Note: the PDK is modified. The flow below ran on ASAP7 with modified .lib files, in which the cells' delays, pin capacitances and power were randomly rescaled. The results are therefore not those of the original ASAP7. The other PDK files (.lef, .gds, wire RC) are unchanged.

[config.mk]
export PLATFORM = asap7
export DESIGN_NAME = arbitro_mux2a1
export DESIGN_NICKNAME = d
export VERILOG_FILES = /design/src/rtl/arbitro_pkg.sv /design/src/rtl/mux2a1_reg.sv /design/src/rtl/arbitro_mux2a1.sv
export SDC_FILE = /design/constraint.sdc
export NUM_CORES = 1
export LEC_CHECK = 0
export ABC_CLOCK_PERIOD_IN_PS = 615
export BUFFER_PORTS_ARGS = -buffer_cell BUFx2_ASAP7_75t_R
export CORE_MARGIN = 1
export CORE_UTILIZATION = 57
export CORNER = TC
export DETAILED_ROUTE_END_ITERATION = 8
export PLACE_DENSITY_LB_ADDON = 0.25
export RECOVER_POWER = 25
export SKIP_LAST_GASP = 1
export SLEW_MARGIN = 25
export SYNTH_ARGS = -nofsm -noshare
export SYNTH_HDL_FRONTEND = slang
export SYNTH_SLANG_ARGS = --single-unit
export TC_NLDM_LIB_FILES = /design/modified/asap7sc7p5t_AO_RVT_TT_nldm_211120.lib /design/modified/asap7sc7p5t_INVBUF_RVT_TT_nldm_220122.lib /design/modified/asap7sc7p5t_OA_RVT_TT_nldm_211120.lib /design/modified/asap7sc7p5t_SIMPLE_RVT_TT_nldm_211120.lib /design/modified/asap7sc7p5t_SEQ_RVT_TT_nldm_220123.lib
[constraint.sdc]
# times in ps, capacitances in fF
create_clock -name clk -period 615 [get_ports clk]
set_clock_uncertainty 10 [all_clocks]
set_input_delay 123 -clock clk [delete_from_list [all_inputs] [get_ports clk]]
set_output_delay 123 -clock clk [all_outputs]
set_load 2 [all_outputs]
[src/rtl/arbitro_pkg.sv]
// Shared encodings for the X/Y datapath arbiter: FSM states and mux selector codes.
// State codes equal the selector codes so the selector is a direct copy of the next state.
package arbitro_pkg;

   localparam logic [1:0] SEL_X    = 2'b00;
   localparam logic [1:0] SEL_Y    = 2'b01;
   localparam logic [1:0] SEL_IDLE = 2'b10;

   typedef enum logic [1:0] {
      ST_OWN_X = SEL_X,
      ST_OWN_Y = SEL_Y,
      ST_IDLE  = SEL_IDLE
   } state_t;

endpackage

[src/rtl/mux2a1_reg.sv]
// Registered 2-to-1 mux: loads the side chosen by sel, holds its value when sel is idle.
module mux2a1_reg
   import arbitro_pkg::*;
#(
   parameter int unsigned WIDTH = 8
) (
   input  logic             clk,
   input  logic             rst_n,
   input  logic [1:0]       sel,
   input  logic [WIDTH-1:0] d0,
   input  logic [WIDTH-1:0] d1,
   output logic [WIDTH-1:0] q
);

   always_ff @(posedge clk or negedge rst_n) begin
      if (!rst_n) begin
         q <= '0;
      end else begin
         case (sel)
            SEL_X:   q <= d0;
            SEL_Y:   q <= d1;
            default: q <= q;
         endcase
      end
   end

endmodule

[src/rtl/arbitro_mux2a1.sv]
// Round-robin arbiter with burst limit sharing a registered 2-to-1 mux between requesters X and Y.
// Define ARB_FIXED_PRIO_EN for fixed priority (X wins ties, owner keeps the datapath until it drops req).
module arbitro_mux2a1
   import arbitro_pkg::*;
#(
   parameter int unsigned WIDTH     = 8,
   parameter int unsigned MAX_BURST = 4,
   parameter int unsigned CNT_W     = 8
) (
   input  logic             clk,
   input  logic             rst_n,
   input  logic             req_x,
   input  logic             req_y,
   input  logic [WIDTH-1:0] data_x,
   input  logic [WIDTH-1:0] data_y,
   output logic             gnt_x,
   output logic             gnt_y,
   output logic [1:0]       selector,
   output logic [WIDTH-1:0] data_out,
   output logic             valid_out
);

   state_t state, state_nxt;

`ifndef ARB_FIXED_PRIO_EN
   localparam logic [CNT_W-1:0] CNT_LAST = CNT_W'(MAX_BURST - 1);

   logic [CNT_W-1:0] cnt, cnt_nxt;
   logic             last_y, last_y_nxt;   // last owner was Y; X wins the next tie
`endif

   // Next-state logic
   always_comb begin
      state_nxt = state;
`ifndef ARB_FIXED_PRIO_EN
      cnt_nxt    = cnt;
      last_y_nxt = last_y;
      case (state)
         ST_IDLE: begin
            if (req_x && req_y) state_nxt = last_y ? ST_OWN_X : ST_OWN_Y;
            else if (req_x)     state_nxt = ST_OWN_X;
            else if (req_y)     state_nxt = ST_OWN_Y;
         end
         ST_OWN_X: begin
            if (!req_x)                        state_nxt = req_y ? ST_OWN_Y : ST_IDLE;
            else if (req_y && cnt == CNT_LAST) state_nxt = ST_OWN_Y;
            else if (cnt != CNT_LAST)          cnt_nxt   = cnt + CNT_W'(1);
         end
         ST_OWN_Y: begin
            if (!req_y)                        state_nxt = req_x ? ST_OWN_X : ST_IDLE;
            else if (req_x && cnt == CNT_LAST) state_nxt = ST_OWN_X;
            else if (cnt != CNT_LAST)          cnt_nxt   = cnt + CNT_W'(1);
         end
         default: state_nxt = ST_IDLE;
      endcase
      if (state_nxt != state) begin
         cnt_nxt = '0;
         if (state_nxt == ST_OWN_X) last_y_nxt = 1'b0;
         if (state_nxt == ST_OWN_Y) last_y_nxt = 1'b1;
      end
`else
      case (state)
         ST_IDLE: begin
            if (req_x)      state_nxt = ST_OWN_X;
            else if (req_y) state_nxt = ST_OWN_Y;
         end
         ST_OWN_X: if (!req_x) state_nxt = req_y ? ST_OWN_Y : ST_IDLE;
         ST_OWN_Y: if (!req_y) state_nxt = req_x ? ST_OWN_X : ST_IDLE;
         default:  state_nxt = ST_IDLE;
      endcase
`endif
   end

   // State, grant and selector registers; grants and selector mirror the registered state
   always_ff @(posedge clk or negedge rst_n) begin
      if (!rst_n) begin
         state     <= ST_IDLE;
         gnt_x     <= 1'b0;
         gnt_y     <= 1'b0;
         selector  <= SEL_IDLE;
         valid_out <= 1'b0;
`ifndef ARB_FIXED_PRIO_EN
         cnt       <= '0;
         last_y    <= 1'b1;
`endif
      end else begin
         state     <= state_nxt;
         gnt_x     <= (state_nxt == ST_OWN_X);
         gnt_y     <= (state_nxt == ST_OWN_Y);
         selector  <= 2'(state_nxt);
         valid_out <= (gnt_x & req_x) | (gnt_y & req_y);
`ifndef ARB_FIXED_PRIO_EN
         cnt       <= cnt_nxt;
         last_y    <= last_y_nxt;
`endif
      end
   end

   mux2a1_reg #(
      .WIDTH (WIDTH)
   ) u_data_reg (
      .clk   (clk),
      .rst_n (rst_n),
      .sel   (selector),
      .d0    (data_x),
      .d1    (data_y),
      .q     (data_out)
   );

endmodule

[asap7_excerpts/config.mk]
# Some lines of asap7/config.mk
# A value set with ?= is a default, which the design's own settings replace.
export DONT_USE_CELLS          = *x1p*_ASAP7* *xp*_ASAP7*
export DONT_USE_CELLS          += SDF* ICG*
export PLACE_DENSITY ?= 0.60
export MIN_ROUTING_LAYER       ?= M2
export MIN_CLK_ROUTING_LAYER   ?= M4
export MAX_ROUTING_LAYER       ?= M7
[asap7_excerpts/tech.lef]
# Some lines of asap7/lef/asap7_tech_1x_201209.lef
LAYER M2
  TYPE ROUTING ;
  DIRECTION HORIZONTAL ;
  WIDTH 0.018 ;
  PITCH 0.045 0.036 ;
END M2
LAYER M3
  TYPE ROUTING ;
  DIRECTION VERTICAL ;
  PITCH 0.036 ;
  WIDTH 0.018 ;
END M3
LAYER M4
  TYPE ROUTING ;
  DIRECTION HORIZONTAL ;
  PITCH 0.048 ;
  WIDTH 0.024 ;
END M4
LAYER M5
  TYPE ROUTING ;
  DIRECTION VERTICAL ;
  PITCH 0.048 ;
  WIDTH 0.024 ;
END M5
LAYER M6
  TYPE ROUTING ;
  DIRECTION HORIZONTAL ;
  PITCH 0.064 ;
  WIDTH 0.032 ;
END M6
LAYER M7
  TYPE ROUTING ;
  DIRECTION VERTICAL ;
  PITCH 0.064 ;
  WIDTH 0.032 ;
  TYPE ROUTING ;
  DIRECTION VERTICAL ;
END M7
# Some lines of asap7/lef/asap7sc7p5t_28_R_1x_220121a.lef
SITE asap7sc7p5t
  CLASS CORE ;
  SIZE 0.054 BY 0.270 ;
END asap7sc7p5t
[asap7_excerpts/setRC.tcl]
# Some lines of asap7/setRC.tcl
# kohm/um and fF/um, for estimates until the routed wires are extracted.
set_layer_rc -layer M2 -resistance 4.62311E-02 -capacitance 1.84542E-01
set_layer_rc -layer M3 -resistance 3.63251E-02 -capacitance 1.53955E-01
set_layer_rc -layer M4 -resistance 2.03083E-02 -capacitance 1.89434E-01
set_layer_rc -layer M5 -resistance 1.93005E-02 -capacitance 1.71593E-01
set_layer_rc -layer M6 -resistance 1.18619E-02 -capacitance 1.76146E-01
set_layer_rc -layer M7 -resistance 1.25311E-02 -capacitance 1.47030E-01
set_wire_rc -signal -resistance 3.23151E-02 -capacitance 1.73323E-01
set_wire_rc -clock -resistance 5.13971E-02 -capacitance 1.44549E-01
[asap7_excerpts/modified/cells.lib]
/* modified .lib: these are not the original PDK's values */
/* Excerpt of the modified library that the flow read. It holds, for a selection of cell families,
   the type with the most instances after synthesis (run 1). It also covers part of the worst setup
   path after layout (run 1). Some of that path's arcs have their delay table, with only the index
   points near the path's slews and loads. The other tables are samples, cut to their first index
   points. All files have the units and conditions of the first. Other cells, attributes and tables
   are omitted. */
/* /design/modified/asap7sc7p5t_AO_RVT_TT_nldm_211120.lib (modified) */
library (asap7sc7p5t_AO_RVT_TT_nldm_211120) {
  delay_model : table_lookup;
  capacitive_load_unit (1,ff);
  leakage_power_unit : "1pW";
  time_unit : "1ps";
  voltage_unit : "1V";
  nom_voltage : 0.7;
  lu_table_template (delay_template_7x7_x1) {
    variable_1 : input_net_transition;
    variable_2 : total_output_net_capacitance;
  }
  power_lut_template (power_template_7x7_x1) {
    variable_1 : input_transition_time;
    variable_2 : total_output_net_capacitance;
  }
  cell (AOI21x1_ASAP7_75t_R) {
    area : 0.11664;
    leakage_power () {
      value : 194.247;
    }
    pin (Y) {
      direction : output;
      function : "(!A1 * !B) + (!A2 * !B)";
      timing () {
        related_pin : "A1";
        timing_sense : negative_unate;
        timing_type : combinational;
        cell_rise (delay_template_7x7_x1) {
          index_1 ("5, 10, 20");
          index_2 ("0.36, 0.72, 1.44");
          values ( \
            "8.79967, 10.4453, 13.6074", \
            "10.1429, 11.7729, 14.9539", \
            "12.147, 14.1092, 17.6442" \
          );
        }
      }
      internal_power () {
        related_pin : "B";
        when : "(!A1 * !A2)";
        rise_power (power_template_7x7_x1) {
          index_1 ("5, 10");
          index_2 ("0.36, 0.72, 1.44");
          values ( \
            "0.213072, 0.216387, 0.220433", \
            "0.208246, 0.21237, 0.2161" \
          );
        }
      }
    }
    pin (A1) {
      direction : input;
      capacitance : 1.07914;
    }
    pin (A2) {
      direction : input;
      capacitance : 0.93439;
    }
    pin (B) {
      direction : input;
      capacitance : 1.10034;
    }
  }
}
/* /design/modified/asap7sc7p5t_INVBUF_RVT_TT_nldm_220122.lib (modified) */
library (asap7sc7p5t_INVBUF_RVT_TT_nldm_211120) {
  lu_table_template (delay_template_7x7_x1) {
    variable_1 : input_net_transition;
    variable_2 : total_output_net_capacitance;
  }
  power_lut_template (power_template_7x7_x1) {
    variable_1 : input_transition_time;
    variable_2 : total_output_net_capacitance;
  }
  cell (BUFx2_ASAP7_75t_R) {
    area : 0.0729;
    leakage_power () {
      value : 212.825;
    }
    pin (Y) {
      direction : output;
      function : "A";
      timing () {
        related_pin : "A";
        timing_sense : positive_unate;
        timing_type : combinational;
        cell_rise (delay_template_7x7_x1) {
          index_1 ("80, 160");
          index_2 ("1.44, 2.88, 5.76");
          values ( \
            "27.9804, 30.7904, 35.692", \
            "35.72, 38.7758, 43.7577" \
          );
        }
      }
    }
    pin (A) {
      direction : input;
      capacitance : 0.491537;
    }
  }
  cell (INVx1_ASAP7_75t_R) {
    area : 0.04374;
    leakage_power () {
      value : 110.503;
    }
    pin (Y) {
      direction : output;
      function : "!A";
      timing () {
        related_pin : "A";
        timing_sense : negative_unate;
        timing_type : combinational;
        cell_rise (delay_template_7x7_x1) {
          index_1 ("40, 80, 160, 320");
          index_2 ("11.52, 23.04");
          values ( \
            "60.6376, 104.564", \
            "75.6146, 119.339", \
            "102.917, 149.387", \
            "142.381, 203.755" \
          );
        }
      }
      internal_power () {
        related_pin : "A";
        rise_power (power_template_7x7_x1) {
          index_1 ("5, 10, 20");
          index_2 ("0.72, 1.44");
          values ( \
            "0.133734, 0.137233", \
            "0.127861, 0.131162", \
            "0.125802, 0.127888" \
          );
        }
      }
    }
    pin (A) {
      direction : input;
      capacitance : 0.626127;
    }
  }
}
/* /design/modified/asap7sc7p5t_OA_RVT_TT_nldm_211120.lib (modified) */
library (asap7sc7p5t_OA_RVT_TT_nldm_211120) {
  lu_table_template (delay_template_7x7_x1) {
    variable_1 : input_net_transition;
    variable_2 : total_output_net_capacitance;
  }
  cell (OA211x2_ASAP7_75t_R) {
    area : 0.11664;
    leakage_power () {
      value : 180.628;
    }
    pin (Y) {
      direction : output;
      function : "(A1 * B * C) + (A2 * B * C)";
      timing () {
        related_pin : "A1";
        timing_sense : positive_unate;
        timing_type : combinational;
        cell_rise (delay_template_7x7_x1) {
          index_1 ("5, 10, 20");
          index_2 ("1.44, 2.88, 5.76");
          values ( \
            "32.822, 38.0454, 46.7665", \
            "34.5799, 39.81, 48.5207", \
            "38.4415, 43.6526, 52.3376" \
          );
        }
      }
    }
    pin (A1) {
      direction : input;
      capacitance : 0.395355;
    }
    pin (A2) {
      direction : input;
      capacitance : 0.418695;
    }
    pin (B) {
      direction : input;
      capacitance : 0.318988;
    }
    pin (C) {
      direction : input;
      capacitance : 0.327608;
    }
  }
}
/* /design/modified/asap7sc7p5t_SIMPLE_RVT_TT_nldm_211120.lib (modified) */
library (asap7sc7p5t_SIMPLE_RVT_TT_nldm_211120) {
  lu_table_template (delay_template_7x7_x1) {
    variable_1 : input_net_transition;
    variable_2 : total_output_net_capacitance;
  }
  cell (AND3x1_ASAP7_75t_R) {
    area : 0.08748;
    leakage_power () {
      value : 134.011;
    }
    pin (Y) {
      direction : output;
      function : "(A * B * C)";
      timing () {
        related_pin : "A";
        timing_sense : positive_unate;
        timing_type : combinational;
        cell_rise (delay_template_7x7_x1) {
          index_1 ("5, 10, 20");
          index_2 ("0.72, 1.44, 2.88");
          values ( \
            "24.5316, 28.7679, 36.0127", \
            "25.9829, 30.2721, 37.4338", \
            "29.1929, 33.3589, 40.591" \
          );
        }
      }
    }
    pin (A) {
      direction : input;
      capacitance : 0.460009;
    }
    pin (B) {
      direction : input;
      capacitance : 0.431352;
    }
    pin (C) {
      direction : input;
      capacitance : 0.430786;
    }
  }
  cell (NAND2x1_ASAP7_75t_R) {
    area : 0.08748;
    leakage_power () {
      value : 106.746;
    }
    pin (Y) {
      direction : output;
      function : "(!A) + (!B)";
      timing () {
        related_pin : "A";
        timing_sense : negative_unate;
        timing_type : combinational;
        cell_rise (delay_template_7x7_x1) {
          index_1 ("5, 10");
          index_2 ("0.72, 1.44, 2.88");
          values ( \
            "13.3865, 17.2103, 24.6684", \
            "15.5993, 19.5487, 26.9819" \
          );
        }
      }
    }
    pin (A) {
      direction : input;
      capacitance : 0.802048;
    }
    pin (B) {
      direction : input;
      capacitance : 0.802168;
    }
  }
  cell (NOR2x1_ASAP7_75t_R) {
    area : 0.08748;
    leakage_power () {
      value : 184.641;
    }
    pin (Y) {
      direction : output;
      function : "(!A * !B)";
      timing () {
        related_pin : "A";
        timing_sense : negative_unate;
        timing_type : combinational;
        cell_rise (delay_template_7x7_x1) {
          index_1 ("5, 10");
          index_2 ("0.72, 1.44");
          values ( \
            "11.4902, 14.9637", \
            "13.3517, 16.8526" \
          );
        }
      }
    }
    pin (A) {
      direction : input;
      capacitance : 0.921251;
    }
    pin (B) {
      direction : input;
      capacitance : 0.935806;
    }
  }
  cell (OR3x1_ASAP7_75t_R) {
    area : 0.08748;
    leakage_power () {
      value : 145.216;
    }
    pin (Y) {
      direction : output;
      function : "(A) + (B) + (C)";
      timing () {
        related_pin : "A";
        timing_sense : positive_unate;
        timing_type : combinational;
        cell_rise (delay_template_7x7_x1) {
          index_1 ("5, 10, 20");
          index_2 ("0.72, 1.44");
          values ( \
            "10.1116, 12.4374", \
            "11.3851, 13.7065", \
            "13.5701, 15.8971" \
          );
        }
      }
    }
    pin (A) {
      direction : input;
      capacitance : 0.485037;
    }
    pin (B) {
      direction : input;
      capacitance : 0.453511;
    }
    pin (C) {
      direction : input;
      capacitance : 0.453745;
    }
  }
  cell (TIEHIx1_ASAP7_75t_R) {
    area : 0.04374;
    leakage_power () {
      value : 0.990821;
    }
    pin (H) {
      direction : output;
      function : "1";
    }
  }
  cell (XNOR2x2_ASAP7_75t_R) {
    area : 0.16038;
    leakage_power () {
      value : 286.21;
    }
    pin (Y) {
      direction : output;
      function : "(A * B) + (!A * !B)";
      timing () {
        related_pin : "A";
        timing_sense : positive_unate;
        timing_type : combinational;
        when : "B";
        cell_rise (delay_template_7x7_x1) {
          index_1 ("5, 10, 20");
          index_2 ("1.44, 2.88, 5.76");
          values ( \
            "32.1755, 37.6056, 46.9308", \
            "33.872, 39.3013, 48.6284", \
            "37.1752, 42.5866, 51.8789" \
          );
        }
      }
    }
    pin (A) {
      direction : input;
      capacitance : 0.739218;
    }
    pin (B) {
      direction : input;
      capacitance : 0.714664;
    }
  }
}
/* /design/modified/asap7sc7p5t_SEQ_RVT_TT_nldm_220123.lib (modified) */
library (asap7sc7p5t_SEQ_RVT_TT_nldm_220123) {
  lu_table_template (delay_template_7x7) {
    variable_1 : input_net_transition;
    variable_2 : total_output_net_capacitance;
  }
  power_lut_template (passive_power_template_7x1) {
    variable_1 : input_transition_time;
  }
  cell (DFFASRHQNx1_ASAP7_75t_R) {
    area : 0.37908;
    leakage_power () {
      value : 314.525;
    }
    pin (QN) {
      direction : output;
      function : "IQN";
      timing () {
        related_pin : "CLK";
        timing_sense : non_unate;
        timing_type : rising_edge;
        cell_fall (delay_template_7x7) {
          index_1 ("10, 20, 40, 80");
          index_2 ("5.76, 11.52");
          values ( \
            "79.0795, 99.8342", \
            "82.3082, 103.065", \
            "87.753, 108.524", \
            "95.6485, 116.423" \
          );
        }
      }
    }
    pin (CLK) {
      direction : input;
      capacitance : 0.490673;
      internal_power () {
        when : "(!D * !RESETN * !SETN * !QN)";
        rise_power (passive_power_template_7x1) {
          index_1 ("5, 10, 20");
          values ( \
            "0.307066, 0.303724, 0.298112" \
          );
        }
      }
    }
    pin (D) {
      direction : input;
      capacitance : 0.59538;
    }
    pin (RESETN) {
      direction : input;
      capacitance : 0.784177;
    }
    pin (SETN) {
      direction : input;
      capacitance : 1.14422;
    }
    ff (IQN,IQNN) {
      clear : "!SETN";
      clocked_on : "CLK";
      next_state : "!D";
      preset : "!RESETN";
    }
  }
}
(results with the modified .lib)
======== The excerpt's cells in the synthesized netlist (run 1) ========
instances and area
  cell                           number  area (µm²)
  INVx1                          28      1.225
  DFFASRHQNx1                    21      7.961
  AOI21x1                        9       1.050
  OA211x2                        9       1.050
  NAND2x1                        9       0.787
  AND3x1                         7       0.612
  BUFx2                          5       0.364
  XNOR2x2                        4       0.642
  OR3x1                          3       0.262
  NOR2x1                         2       0.175
  TIEHIx1                        1       0.044
  types not in the excerpt (16)  34      3.907
  all cells                      132     18.079

======== Worst setup path after layout (run 1), arc by arc ========
Extracted parasitics: loads include the wires, and delays are computed at the effective capacitance, not at the whole load.
launch
  path kind ............................... reg2out
  clock arrival at the launching flip-flop .. 36.2 ps
arc by arc
  cell         pins       transitions   input wire delay (ps)  input slew (ps)  fanout  load (fF)  cell delay (ps)  output arrival (ps)
  DFFASRHQNx1  CLK -> QN  rise -> fall  0.0                    28.2             17      9.74       98.1             134.3
  INVx1        A -> Y     fall -> rise  0.8                    83.4             12      12.72      80.7             215.9
  BUFx2        A -> Y     rise -> rise  1.7                    122.2            1       2.18       33.5             251.0
end of the path
  data arrival time ....................... 251.2 ps
  required time ........................... 482.0 ps
  path slack .............................. 230.8 ps

(results with the modified .lib)
==> results of run 1 <==
routing by layer:
metal	vias up	wire, µm	GRT usage [%]
M7	-	0	0
M6	0	0	0
M5	0	24	4.55
M4	22	26	2.19
M3	82	152	13.3
M2	689	115	14.5
M1	508	-	-
logic make-up after synthesis:
logic type             after synthesis
other                                1
AND/OR/NAND/NOR                     41
XOR/XNOR                             5
buffers and inverters               35
AO/OA/AOI/OAI                       29
flip-flops                          21
synthesized netlist by cell type (all sizes together), types with 3 or more instances:
master	count
AND3	7
AND2	8
NAND2	9
AOI21	9
OA211	9
BUF	6
OAI21	3
OR3	3
INV	29
AO21	5
DFFASRHQN	21
NOR2	3
AND4	5
XNOR2	4
cells in the final DEF, fill, tap and decap left out, types with 4 or more instances in the layout:
master / n
AO21x1_ASAP7_75t_R: 5
BUFx2_ASAP7_75t_R: 36
AND3x1_ASAP7_75t_R: 7
DFFASRHQNx1_ASAP7_75t_R: 21
XNOR2x2_ASAP7_75t_R: 4
NAND2x1_ASAP7_75t_R: 9
AOI21x1_ASAP7_75t_R: 9
INVx1_ASAP7_75t_R: 28
AND4x1_ASAP7_75t_R: 5
OA211x2_ASAP7_75t_R: 9
AND2x4_ASAP7_75t_R: 5
TIEHIx1_ASAP7_75t_R: 21
worst max-delay path, stage by stage, from the launching register on:
cell and delay [ps]:
DFFASRHQNx1_ASAP7_75t_R 98, INVx1_ASAP7_75t_R 81, BUFx2_ASAP7_75t_R 34
metrics by stage:
| step | total power [mW] | setup WS [ps] |
|---|---|---|
| finish | 0.101 | 231 |
| global route | 0.105 | 221 |
| CTS | 0.102 | 232 |
| detailed placement | 0.0827 | 278 |
| global placement | 0.0820 | 281 |
| floorplan | 0.0734 | 307 |
report_power, final:
part | switching (mW) | internal [mW]
logic | 0.0152 | 0.0184
clock network | 0.0120 | 0.00789
registers | 0.00607 | 0.0420
worst paths after layout:
check / cells past startpoint / to / slack [ps]
setup / recovery: 2 / selector[1] / 231
hold / removal: 1 / u_data_reg.q[7]$_DFFE_PN0P_ / 44
setup reg to reg: 5 / cnt[6]$_DFFE_PN0P_ / 270
hold reg to reg: 1 / u_data_reg.q[7]$_DFFE_PN0P_ / 44
max in group asynchronous: 1 / last_y$_DFFE_PN1P_ / 471
min in group asynchronous: 1 / cnt[7]$_DFFE_PN0P_ / 79
sequential cells by signal (all words and copies together) (netlist names):
| name | count |
|---|---|
| valid_out | 1 |
| cnt | 8 |
| u_data_reg.q | 8 |
| gnt_x | 1 |
| last_y | 1 |
| state | 2 |
cell type report:
| class | count | area [µm²] |
|---|---|---|
| Tap cell | 40 | 1.17 |
| Inverter | 29 | 1.28 |
| Clock buffer | 4 | 0.292 |
| Timing Repair Buffer | 32 | 2.33 |
| Multi-Input combinational cell | 75 | 8.34 |
| Fill cell | 160 | 7.74 |
| Tie cell | 21 | 0.919 |
| Sequential cell | 21 | 7.96 |
==> metrics list, run 1 <==
- Min Hold Slack: 44.4 ps
- The critical path is of the flip-flop to output port type.
* Area of the die: 58.2 µm²
* Post-synthesis compound-gate area fraction: a little under a fifth
* Post-Route WL: roughly 320 µm
* Fin crit period: a little under 400 ps
- Across every metal layer, demand over resource in global routing totals 6.98%.
- In this run the tool buffered the top-level ports with 32 buffer cells.
* Via count normalized by instance count: just under 6
- Setup violations remaining at the end of the flow were counted as 0.
- Setup repair after global routing left no endpoint under its margin.
* Vias in the first global route: about 1300
- After synthesis, the share of flip-flops with an asynchronous set or reset is between 90% and 100%.
* Worst supply voltage drop on vdd: 0.00265 V
* Post-cts repair resize count: 0
* Normalized max-slew margin: 52.7%
- Critical path launch point type: flip-flop
* Setup Fix Bufs, Post-CTS: 0
- Simple-gate area share of the yosys netlist: about a quarter
- After the first detailed-routing iteration, the DRC count stood at 14.
* Global route total overflow: 0
- Launch instance of the worst register-to-register path: state[0]$_DFF_PN0_
* Fmax: approximately 2600 MHz
- The first global-routing pass estimated ~530 µm of wire.
- Once detail routing completed, the nets flagged for antenna violations numbered 0.
* Post-synthesis average cell area: 0.137 µm²
- In the synthesized netlist the dominant register cell turns out to be DFFASRHQNx1_ASAP7_75t_R.
- Count of clock tree sinks: 21
- Number of ports placed on the die boundary: 33
- Final core area utilization: between 70% and 80%
* Cell taking the most area after synthesis: DFFASRHQNx1_ASAP7_75t_R
* Post-Place Cells: roughly 220
- Final non-filler cell total: 222
- Core footprint: between 30 and 40 µm²
- Number of synthesis warnings: 1
- X dimension of the die: 7.63 µm
- TritonCTS built the clock tree.
* Fraction of post-synthesis cell area in the top cell type by area: 44.0%
* Number of antenna repair diodes: 0
- The count of final hold-check violations was 0.
- After detailed routing, the average wire length per cell comes to approximately 1.4 µm.
* Number of buffers on the longest clock path: 2
- After routing the design area is 22.3 µm².
- In this run, post-CTS hold repair placed 0 buffers.
* Element type at the critical path end: output port
- STA puts the critical path data required time at 482 ps.
* Fraction of the mapped netlist area in adder cells: 0%
- Power spread over the standard cell area amounts to 4550 mW/mm².
- Adding up every negative setup slack in the final design gives 0 ps.
- Cts bufs inserted: 3
* Clock input transition at the sequential cells of the worst setup and hold paths: 28 ps
- Share of the cycle needed by the critical path after routing: roughly 62%
* Nets@finish: just over 200
* Share of the yosys chip area belonging to registers: between 40% and 50%
- Result of the run: finished clean
* Syn Inst Count: between 100 and 150
* Max-slew violation count: 0
* Layout area overhead: 23.3%
- Total number of vias: approximately 1300
- Once placement finished, the instance area stood at roughly 22 µm².
- Netlist area before placement: around 18 µm²
- Along the worst path, the maximum fanout reaches 17.
* 1st-pass router iterations: 3
- For this run, design rule violations remaining after detail routing come to 0.
- In this run the core area contains 20 standard-cell rows.
- Cell leakage power: between 15 and 20 nW
- Combinational family with the most area after synthesis: simple AND/OR/NAND/NOR gates
- Initial Utilization: between 60% and 70%
- Clock latency on the worst-skew pair, taken at its later pin, is between 30 and 40 ps.
* Startpoint of the most critical hold path: u_data_reg.q[7]$_DFFE_PN0P_
* Final estimated routing congestion in global placement: about 0.50
- Floorplan die height: 7.63 µm
* Yosys reg bits: 21
- Actual transition at the worst max-transition pin: 152 ps
* Xor/xnor share of the synthesized area: roughly 4.4%
* Largest net degree at the start of global routing: 23
- Synthesis instantiated 27 different standard cells from the library.
- DP HPWL: 250 µm
- Maximum capacitance violations: 0
- Ranked by total cell area, the synthesized netlist is headed by DFFASRHQNx1_ASAP7_75t_R (44%), INVx1_ASAP7_75t_R (6.8%), AOI21x1_ASAP7_75t_R (5.8%), OA211x2_ASAP7_75t_R (5.8%), NAND2x1_ASAP7_75t_R (4.4%).
- CTS built an H-tree with a depth of 1.
- CTS placed an instance of BUFx2_ASAP7_75t_R at the clock tree root.
- Data on the critical path arrives at its endpoint at 251 ps.
- The post-route netlist has 34.1% of its cells at a drive strength greater than 1.
- CP startpoint: state[1]$_DFF_PN1_
* Classification of the worst-slack hold path: flip-flop to flip-flop
Power figures use the tool's default switching activity.
==> run 2, diff against run 1 <==
--- a/config.mk
+++ b/config.mk
@@ -5,10 +5,10 @@
 export SDC_FILE = /design/constraint.sdc
 export NUM_CORES = 1
 export LEC_CHECK = 0
-export ABC_CLOCK_PERIOD_IN_PS = 615
+export ABC_CLOCK_PERIOD_IN_PS = 350
 export BUFFER_PORTS_ARGS = -buffer_cell BUFx2_ASAP7_75t_R
 export CORE_MARGIN = 1
-export CORE_UTILIZATION = 57
+export CORE_UTILIZATION = 49
 export CORNER = TC
 export DETAILED_ROUTE_END_ITERATION = 8
 export PLACE_DENSITY_LB_ADDON = 0.25
==> constraint.sdc (replaced) <==
# times in ps, capacitances in fF
create_clock -name clk -period 350 [get_ports clk]
set_clock_uncertainty 10 [all_clocks]
set_input_delay 70 -clock clk [delete_from_list [all_inputs] [get_ports clk]]
set_output_delay 70 -clock clk [all_outputs]
set_load 2 [all_outputs]
(results with the modified .lib)
==> run 2 against run 1 <==
Cell area is 0.92% higher. Count of clock-buffer cells in the layout stayed put. Wire length is 0.63% higher. Non-clock buffer count is 1 higher. Sequential power is 71% higher. Sequential share of layout area is 0.32 points lower. Global-route usage is 0.64 points lower. Die area is 12% higher. Final cell count is 2.3% higher. Hold slack worse by 20 ps. First-iteration DRC count is 43% higher. Highest routed layer unchanged.
==> metrics list, run 2 (same netlist as run 1, synthesis figures left out) <==
- Antenna violation net count after detailed routing: 0
* Post-Route WL: 320 µm
- At the worst endpoint, the required time is approximately 270 ps.
- Clock tree from TritonCTS: built
- Worst supply voltage drop on vdd: 0.00197 V
- Leaving out fill and tap cells, the most frequent cell in the layout is BUFx2_ASAP7_75t_R.
- Initial Utilization: 50.3%
* Element type at the critical path end: output port
- After detailed placement, the design holds a cell count of 223.
* DP HPWL: 250 µm
* Wire length on M2: approximately 120 µm
- Dividing the detail-routed via count by the number of cells gives 5.78.
- The flow ran to the end, and the final reports show no timing, DRC or antenna violations.
* Number of antenna repair diodes: 0
- Registers take 7.96 µm².
- Summed over all nets, wire length on M3 after detailed routing comes to approximately 150 µm.
- The tree is rooted in a BUFx2_ASAP7_75t_R.
- The longest clock path from root to sink contains 2 buffers.
* Leading registers by flop count: cnt (8), u_data_reg.q (8), state (2)
- Largest net degree at the start of global routing: 22
* Final estimated routing congestion in global placement: 0.492
- Once routing completed, OpenROAD measured the worst setup slack at approximately 21 ps.
* Number of ports placed on the die boundary: 33
- In this run the worst setup path begins at state[1]$_DFF_PN1_.
- Critical path launch point type: flip-flop
- Maximum fanout count along the critical path: 17
- Fin crit period: roughly 330 ps
- Commonest non-fill, non-tap cells in the layout: BUFx2_ASAP7_75t_R (36), INVx1_ASAP7_75t_R (28), DFFASRHQNx1_ASAP7_75t_R (21), TIEHIx1_ASAP7_75t_R (21)
- Setup Fix Bufs, Post-CTS: 0
- The die is between 8 and 9 µm tall.
* Vias in the first global route: 1245
* Max-slew violation count: 0
- The tightest min-delay check is of the input port to asynchronous set/reset pin type.
* Normalized max-slew margin: roughly three fifths
- Count of clock tree sinks: 21
- Final hold violation count: 0
- Final setup viols: 0
- In this run the horizontal extent of the chip is 8.07 µm.
- Share of the cycle needed by the critical path after routing: between 90% and 100%
* M4 wire length: around 28 µm
* Actual transition at the worst max-transition pin: around 120 ps
* Layout area overhead: 24.4%
- Pre-CTS setup slack: a little under 60 ps
- CP Data Arrival Time: 249 ps
* Final non-filler cell total: about 230
- The detailed router placed between 1000 and 1500 vias in this run.
- At the end of the flow, the number of nets in the layout was 204.
* 1st-pass router iterations: 3
- Setup repair after global routing left no endpoint under its margin.
- Quantity of hold-fixing buffers added after cts: 0
- In the routed design, unresolved DRC markers number 0.
* Maximum capacitance violations: 0
* Initial DRC Count: 20
- Post-cts repair resize count: 0
- The clock reaches the later pin of the worst-skew pair after 38 ps.
- The multi-input combinational cells in the finished layout cover a total of 8.34 µm².
- The first global-routing pass estimated 528 µm of wire.
- Setup total negative slack on the finished layout was measured at 0 ps.
- R2R setup slack: between 50 and 60 ps
- # fillers: a little under 200
- The design draws 0.179 mW.
- Area of the die: between 60 and 70 µm²
- After routing the design area is ~22 µm².
- For this run the aggregate overflow at the end of global routing stands at 0.
- Count of input and output buffers: 32
- Share of final-layout standard cells stronger than drive strength 1: 34.4%
- Post-placement cell area: approximately 22 µm²
- Based on the critical path, the design can be clocked at up to about 3000 MHz.
* Launch instance of the worst register-to-register path: state[1]$_DFF_PN1_
- Cell leakage power: 20.1 nW
- The worst setup path is of the flip-flop to output port kind.
- In this run, CTS created clock tree buffers numbering 3.
- Across every metal layer, demand over resource in global routing totals roughly 6.3%.
* Routed wirelength normalized by instance count: 1.41 µm
- After clock tree synthesis, the clock-pin slew on the worst setup and hold paths is just under 30 ps.
* Row count: 22
* H-tree depth: 1
* Power per unit of standard cell area: approximately 8000 mW/mm²
* Core footprint: approximately 36 µm²
run 2: changes by cell type in the layout (fill, tap and decap cells not counted):
cell               before  now
BUFx3_ASAP7_75t_R       0    1
run 2: power breakdown:
part	switching, mW	internal [mW]
combinational	0.0291	0.0326
clock	0.0212	0.0139
sequential	0.00837	0.0737
run 2: path summary, 6_finish.rpt:
check / endpoint / cells past startpoint
max reg2reg: cnt[6]$_DFFE_PN0P_ / 4
min reg2reg: u_data_reg.q[5]$_DFFE_PN0P_ / 1
min: cnt[5]$_DFFE_PN0P_ / 1
min in group clk: valid_out$_DFF_PN0_ / 2
max in group asynchronous: state[1]$_DFF_PN1_ / 1
max: selector[1] / 2
run 2: layer usage:
| metal | vias to the layer above | track usage, % | share of wire [%] |
|---|---|---|---|
| M5 | 0 | 3.37 | 6.3 |
| M7 | - | 0 | 0 |
| M2 | 711 | 13.5 | 37 |
| M4 | 21 | 2.20 | 8.8 |
| M6 | 0 | 0 | 0 |
| M1 | 510 | - | - |
| M3 | 69 | 12.2 | 48 |
run 2: critical path, cell delays in order (launching register included):
cell                     delay (ps)
DFFASRHQNx1_ASAP7_75t_R          96
INVx1_ASAP7_75t_R                78
BUFx2_ASAP7_75t_R                34
run 2: metrics by stage:
stage               hold WS [ps]  utilization (%)
floorplan                   34.4                -
global placement            45.6             61.8
detailed placement          46.0             61.8
CTS                         25.3             62.6
global route                25.3             62.6
finish                      24.1             62.6
run 2: area by class of cell:
class | instances | area share (%)
clock buffers | 4 | 1.30
inverters | 29 | 5.70
multi-input cells | 75 | 37.1
flip-flops and latches | 21 | 35.4
well taps | 44 | 5.70
tie cells | 21 | 4.08
repair buffers | 33 | 10.8
==> run 3, diff against run 2 <==
--- a/config.mk
+++ b/config.mk
@@ -8,7 +8,7 @@
 export ABC_CLOCK_PERIOD_IN_PS = 350
 export BUFFER_PORTS_ARGS = -buffer_cell BUFx2_ASAP7_75t_R
 export CORE_MARGIN = 1
-export CORE_UTILIZATION = 49
+export CORE_UTILIZATION = 50
 export CORNER = TC
 export DETAILED_ROUTE_END_ITERATION = 8
 export PLACE_DENSITY_LB_ADDON = 0.25
@@ -17,5 +17,7 @@
 export SLEW_MARGIN = 25
 export SYNTH_ARGS = -nofsm -noshare
 export SYNTH_HDL_FRONTEND = slang
+export SYNTH_HIERARCHICAL = 1
+export SYNTH_MINIMUM_KEEP_SIZE = 0
 export SYNTH_SLANG_ARGS = --single-unit
 export TC_NLDM_LIB_FILES = /design/modified/asap7sc7p5t_AO_RVT_TT_nldm_211120.lib /design/modified/asap7sc7p5t_INVBUF_RVT_TT_nldm_220122.lib /design/modified/asap7sc7p5t_OA_RVT_TT_nldm_211120.lib /design/modified/asap7sc7p5t_SIMPLE_RVT_TT_nldm_211120.lib /design/modified/asap7sc7p5t_SEQ_RVT_TT_nldm_220123.lib
(results with the modified .lib)
==> run 3 against run 2 <==
Sequential power shrank 1%. Wire length is 13% higher. Final cell count rose by 5.3%. Synthesized cell count is 11% higher. Core utilization fell by 0.43 points. Cell area increased by 9.4%. Setup slack gained 18 ps. Power up 3.8%. Largest power group unchanged.
==> metrics list, run 3 <==
- Worst supply voltage drop on vdd: ~0.0029 V
* Initial DRC Count: 31
* Main area contributors after synthesis: DFFASRHQNx1_ASAP7_75t_R (39%), OA21x2_ASAP7_75t_R (5.5%), AND2x2_ASAP7_75t_R (5.1%), AO21x1_ASAP7_75t_R (4.3%), NAND2x1_ASAP7_75t_R (4.3%)
- In the routed design, unresolved DRC markers number 0.
* Worst reg-to-reg path cell count: 4
- Summed over its instances, the top area cell type makes up around two fifths of the synthesized netlist area.
- Top_reg_cell synth: DFFASRHQNx1_ASAP7_75t_R
- Post-Route Setup TNS: 0 ps
- Insertion delay to the later sink of the worst-skew pair: approximately 37 ps
- The run finished with clean final reports.
* Actual transition at the worst max-transition pin: about 94 ps
- The tree is rooted in a BUFx2_ASAP7_75t_R.
- Headroom to the max-slew limit came out at a little over two thirds.
* Final estimated routing congestion in global placement: a little under 0.5
* Area of the die: 70.7 µm²
- Post-placement cell area: 24.3 µm²
- After routing the design area is 24.6 µm².
- Global-route wire length before repair: ~600 µm
- Share of the yosys chip area belonging to registers: between 30% and 40%
* Post-cts repair resize count: 0
- STA puts the critical path data arrival time at 230 ps.
- R2R setup slack: approximately 59 ps
- For this design the ratio of total power to cell area is 7550 mW/mm².
- CTS built an H-tree with a depth of 1.
- In the routed layout, each cell is associated on average with a via count of around 6.1.
* Vias in the first global route: roughly 1500
- During synthesis, Yosys emitted a total of 33 warnings.
* Setup Fix Bufs, Post-CTS: 0
- TritonCTS built the clock tree.
- Setup violations remaining at the end of the flow were counted as 0.
- WS Path Type: flip-flop to output port
- After clock tree synthesis, the clock-pin slew on the worst setup and hold paths is just under 30 ps.
- For this run, the post-layout net count is 214.
- The number of clock buffers added by TritonCTS is 3.
- Critical path launch point type: flip-flop
- Fmax: around 3200 MHz
- Synth cell count leaders: DFFASRHQNx1_ASAP7_75t_R (21), INVx1_ASAP7_75t_R (18), AND2x2_ASAP7_75t_R (12)
- 0 antenna diodes ended up in the layout.
* DP HPWL: around 280 µm
* Routed wirelength normalized by instance count: roughly 1.5 µm
- X dimension of the die: around 8.4 µm
* Cell leakage power: around 21 nW
- Syn Inst Count: 146
- The floorplan has 23 rows.
- Capture point of the worst reg-to-reg path: cnt[7]$_DFFE_PN0P_
* Count of cell types in the netlist: 30
- The tool flagged a number of max-cap violations equal to 0.
* Layout area overhead: 19.8%
- The tightest min-delay check is of the input port to asynchronous set/reset pin type.
* Total number of vias: 1467
- Global route total overflow: 0
- Final core area utilization: just over 60%
- Post-synthesis average cell area: around 0.14 µm²
- DFFASRHQNx1_ASAP7_75t_R is the most common cell in the netlist.
- Overall routing resource usage: 6.62%
* Netlist area before placement: roughly 20 µm²
- Of all nets on the critical path, the largest fanout is 25.
* Post-Route WL: 361 µm
- 1st-pass router iterations: 5
- Of the available clock period, the critical path in the final layout requires slightly below 90%.
- Most common library cell in the layout ignoring fill and taps: BUFx2_ASAP7_75t_R
- Initial Utilization: between 50% and 60%
- In the final layout, the registers with the most flip-flops are cnt (8), u_data_reg/q (8), state (2).
- Ys async rst share: 100%
- The final max-slew violation count was 0.
* Count of input and output buffers: 32
- Entering global routing, the biggest net connects 26 pins.
- Smallest setup slack after layout: just under 40 ps
* Cell taking the most area after synthesis: DFFASRHQNx1_ASAP7_75t_R
- Fin crit period: slightly above 300 ps
- The number of hold buffers added after CTS was 0.
- Setup repair after global routing left no endpoint under its margin.
* Number of buffers on the longest clock path: 2
* Floorplan die height: between 8 and 9 µm
- Launch instance of the worst register-to-register path: state[1]$_DFF_PN1_
* Pre-CTS setup slack: about 59 ps
* Required time of the critical path: 270 ps
- Number of ports placed on the die boundary: 33
* Commonest non-fill, non-tap cells in the layout: BUFx2_ASAP7_75t_R (36), DFFASRHQNx1_ASAP7_75t_R (21), TIEHIx1_ASAP7_75t_R (21), INVx1_ASAP7_75t_R (18), AND2x2_ASAP7_75t_R (12)
* Element type at the critical path end: output port
- Core footprint: slightly below 40 µm²
- For this design, the sink count on the clock tree is 21.
- Share of final-layout standard cells stronger than drive strength 1: 37.3%
* Yosys reg bits: 21
- The count of final hold-check violations is 0.
- Antenna violation net count after detailed routing: 0
## run 3: changes by cell type after synthesis, moves of 5 or more
cell / previous run / this run
AND2x4_ASAP7_75t_R: 5 / 0
INVx1_ASAP7_75t_R: 28 / 18
AND3x1_ASAP7_75t_R: 7 / 2
OA21x2_ASAP7_75t_R: 1 / 11
AND2x2_ASAP7_75t_R: 3 / 12
AO21x1_ASAP7_75t_R: 5 / 10
OR4x1_ASAP7_75t_R: 2 / 8
OA211x2_ASAP7_75t_R: 9 / 0
## run 3: kinds of logic (layout without fill, tap and decap cells)
group                  after synthesis  in the layout  synth area share, %
AO/OA/AOI/OAI                       40             40                 25.1
buffers and inverters               30             58                 8.94
flip-flops                          21             21                 38.8
other                                2             21                0.426
AND/OR/NAND/NOR                     53             53                 26.8
## run 3: area by class of cell
| class | instances | area [µm²] |
|---|---|---|
| inverters | 19 | 0.846 |
| fillers | 223 | 15.0 |
| multi-input cells | 93 | 10.7 |
| clock buffers | 4 | 0.292 |
| well taps | 46 | 1.34 |
| flip-flops and latches | 21 | 7.96 |
| tie cells | 21 | 0.919 |
| repair buffers | 35 | 2.60 |
## run 3: stage by stage
stage	std cells	hold slack, ps	total power, mW
after floorplan	165	34.4	0.136
after global placement	235	57.3	0.152
after detailed placement	235	57.4	0.153
after CTS	239	25.6	0.187
after global routing	239	25.1	0.192
final	239	24.8	0.186
## run 3: per-layer routing
layer | global-route usage (%) | wire length, µm | up-vias
M1 | - | - | 578
M2 | 13.7 | 124 | 791
M3 | 13.8 | 179 | 73
M4 | 2.10 | 29 | 25
M5 | 2.65 | 27 | 0
M6 | 0 | 0 | 0
M7 | 0 | 0 | -
## run 3: critical path, stage by stage (launching register included)
cell and delay [ps]:
DFFASRHQNx1_ASAP7_75t_R 96, INVx2_ASAP7_75t_R 61, BUFx2_ASAP7_75t_R 31
## run 3: worst max-delay path by stage
stage	start	to	slack, ps	depth (start not counted)
floorplan	state[0]$_DFF_PN0_	cnt[2]$_DFFE_PN0P_	106	6
global placement	state[1]$_DFF_PN1_	cnt[4]$_DFFE_PN0P_	65	4
detailed placement	state[1]$_DFF_PN1_	cnt[4]$_DFFE_PN0P_	59	4
CTS	state[1]$_DFF_PN1_	selector[1]	42	2
global route	state[1]$_DFF_PN1_	selector[1]	34	2
finish	state[1]$_DFF_PN1_	selector[1]	40	2
## run 3: power by group
part	internal [mW]	leakage (nW)	total [mW]	switching, mW
Sequential	0.0736	3.77	0.0813	0.00774
Combinational	0.0379	17.0	0.0692	0.0312
Clock	0.0139	0.426	0.0352	0.0213
Total	0.125	21.2	0.186	0.0603
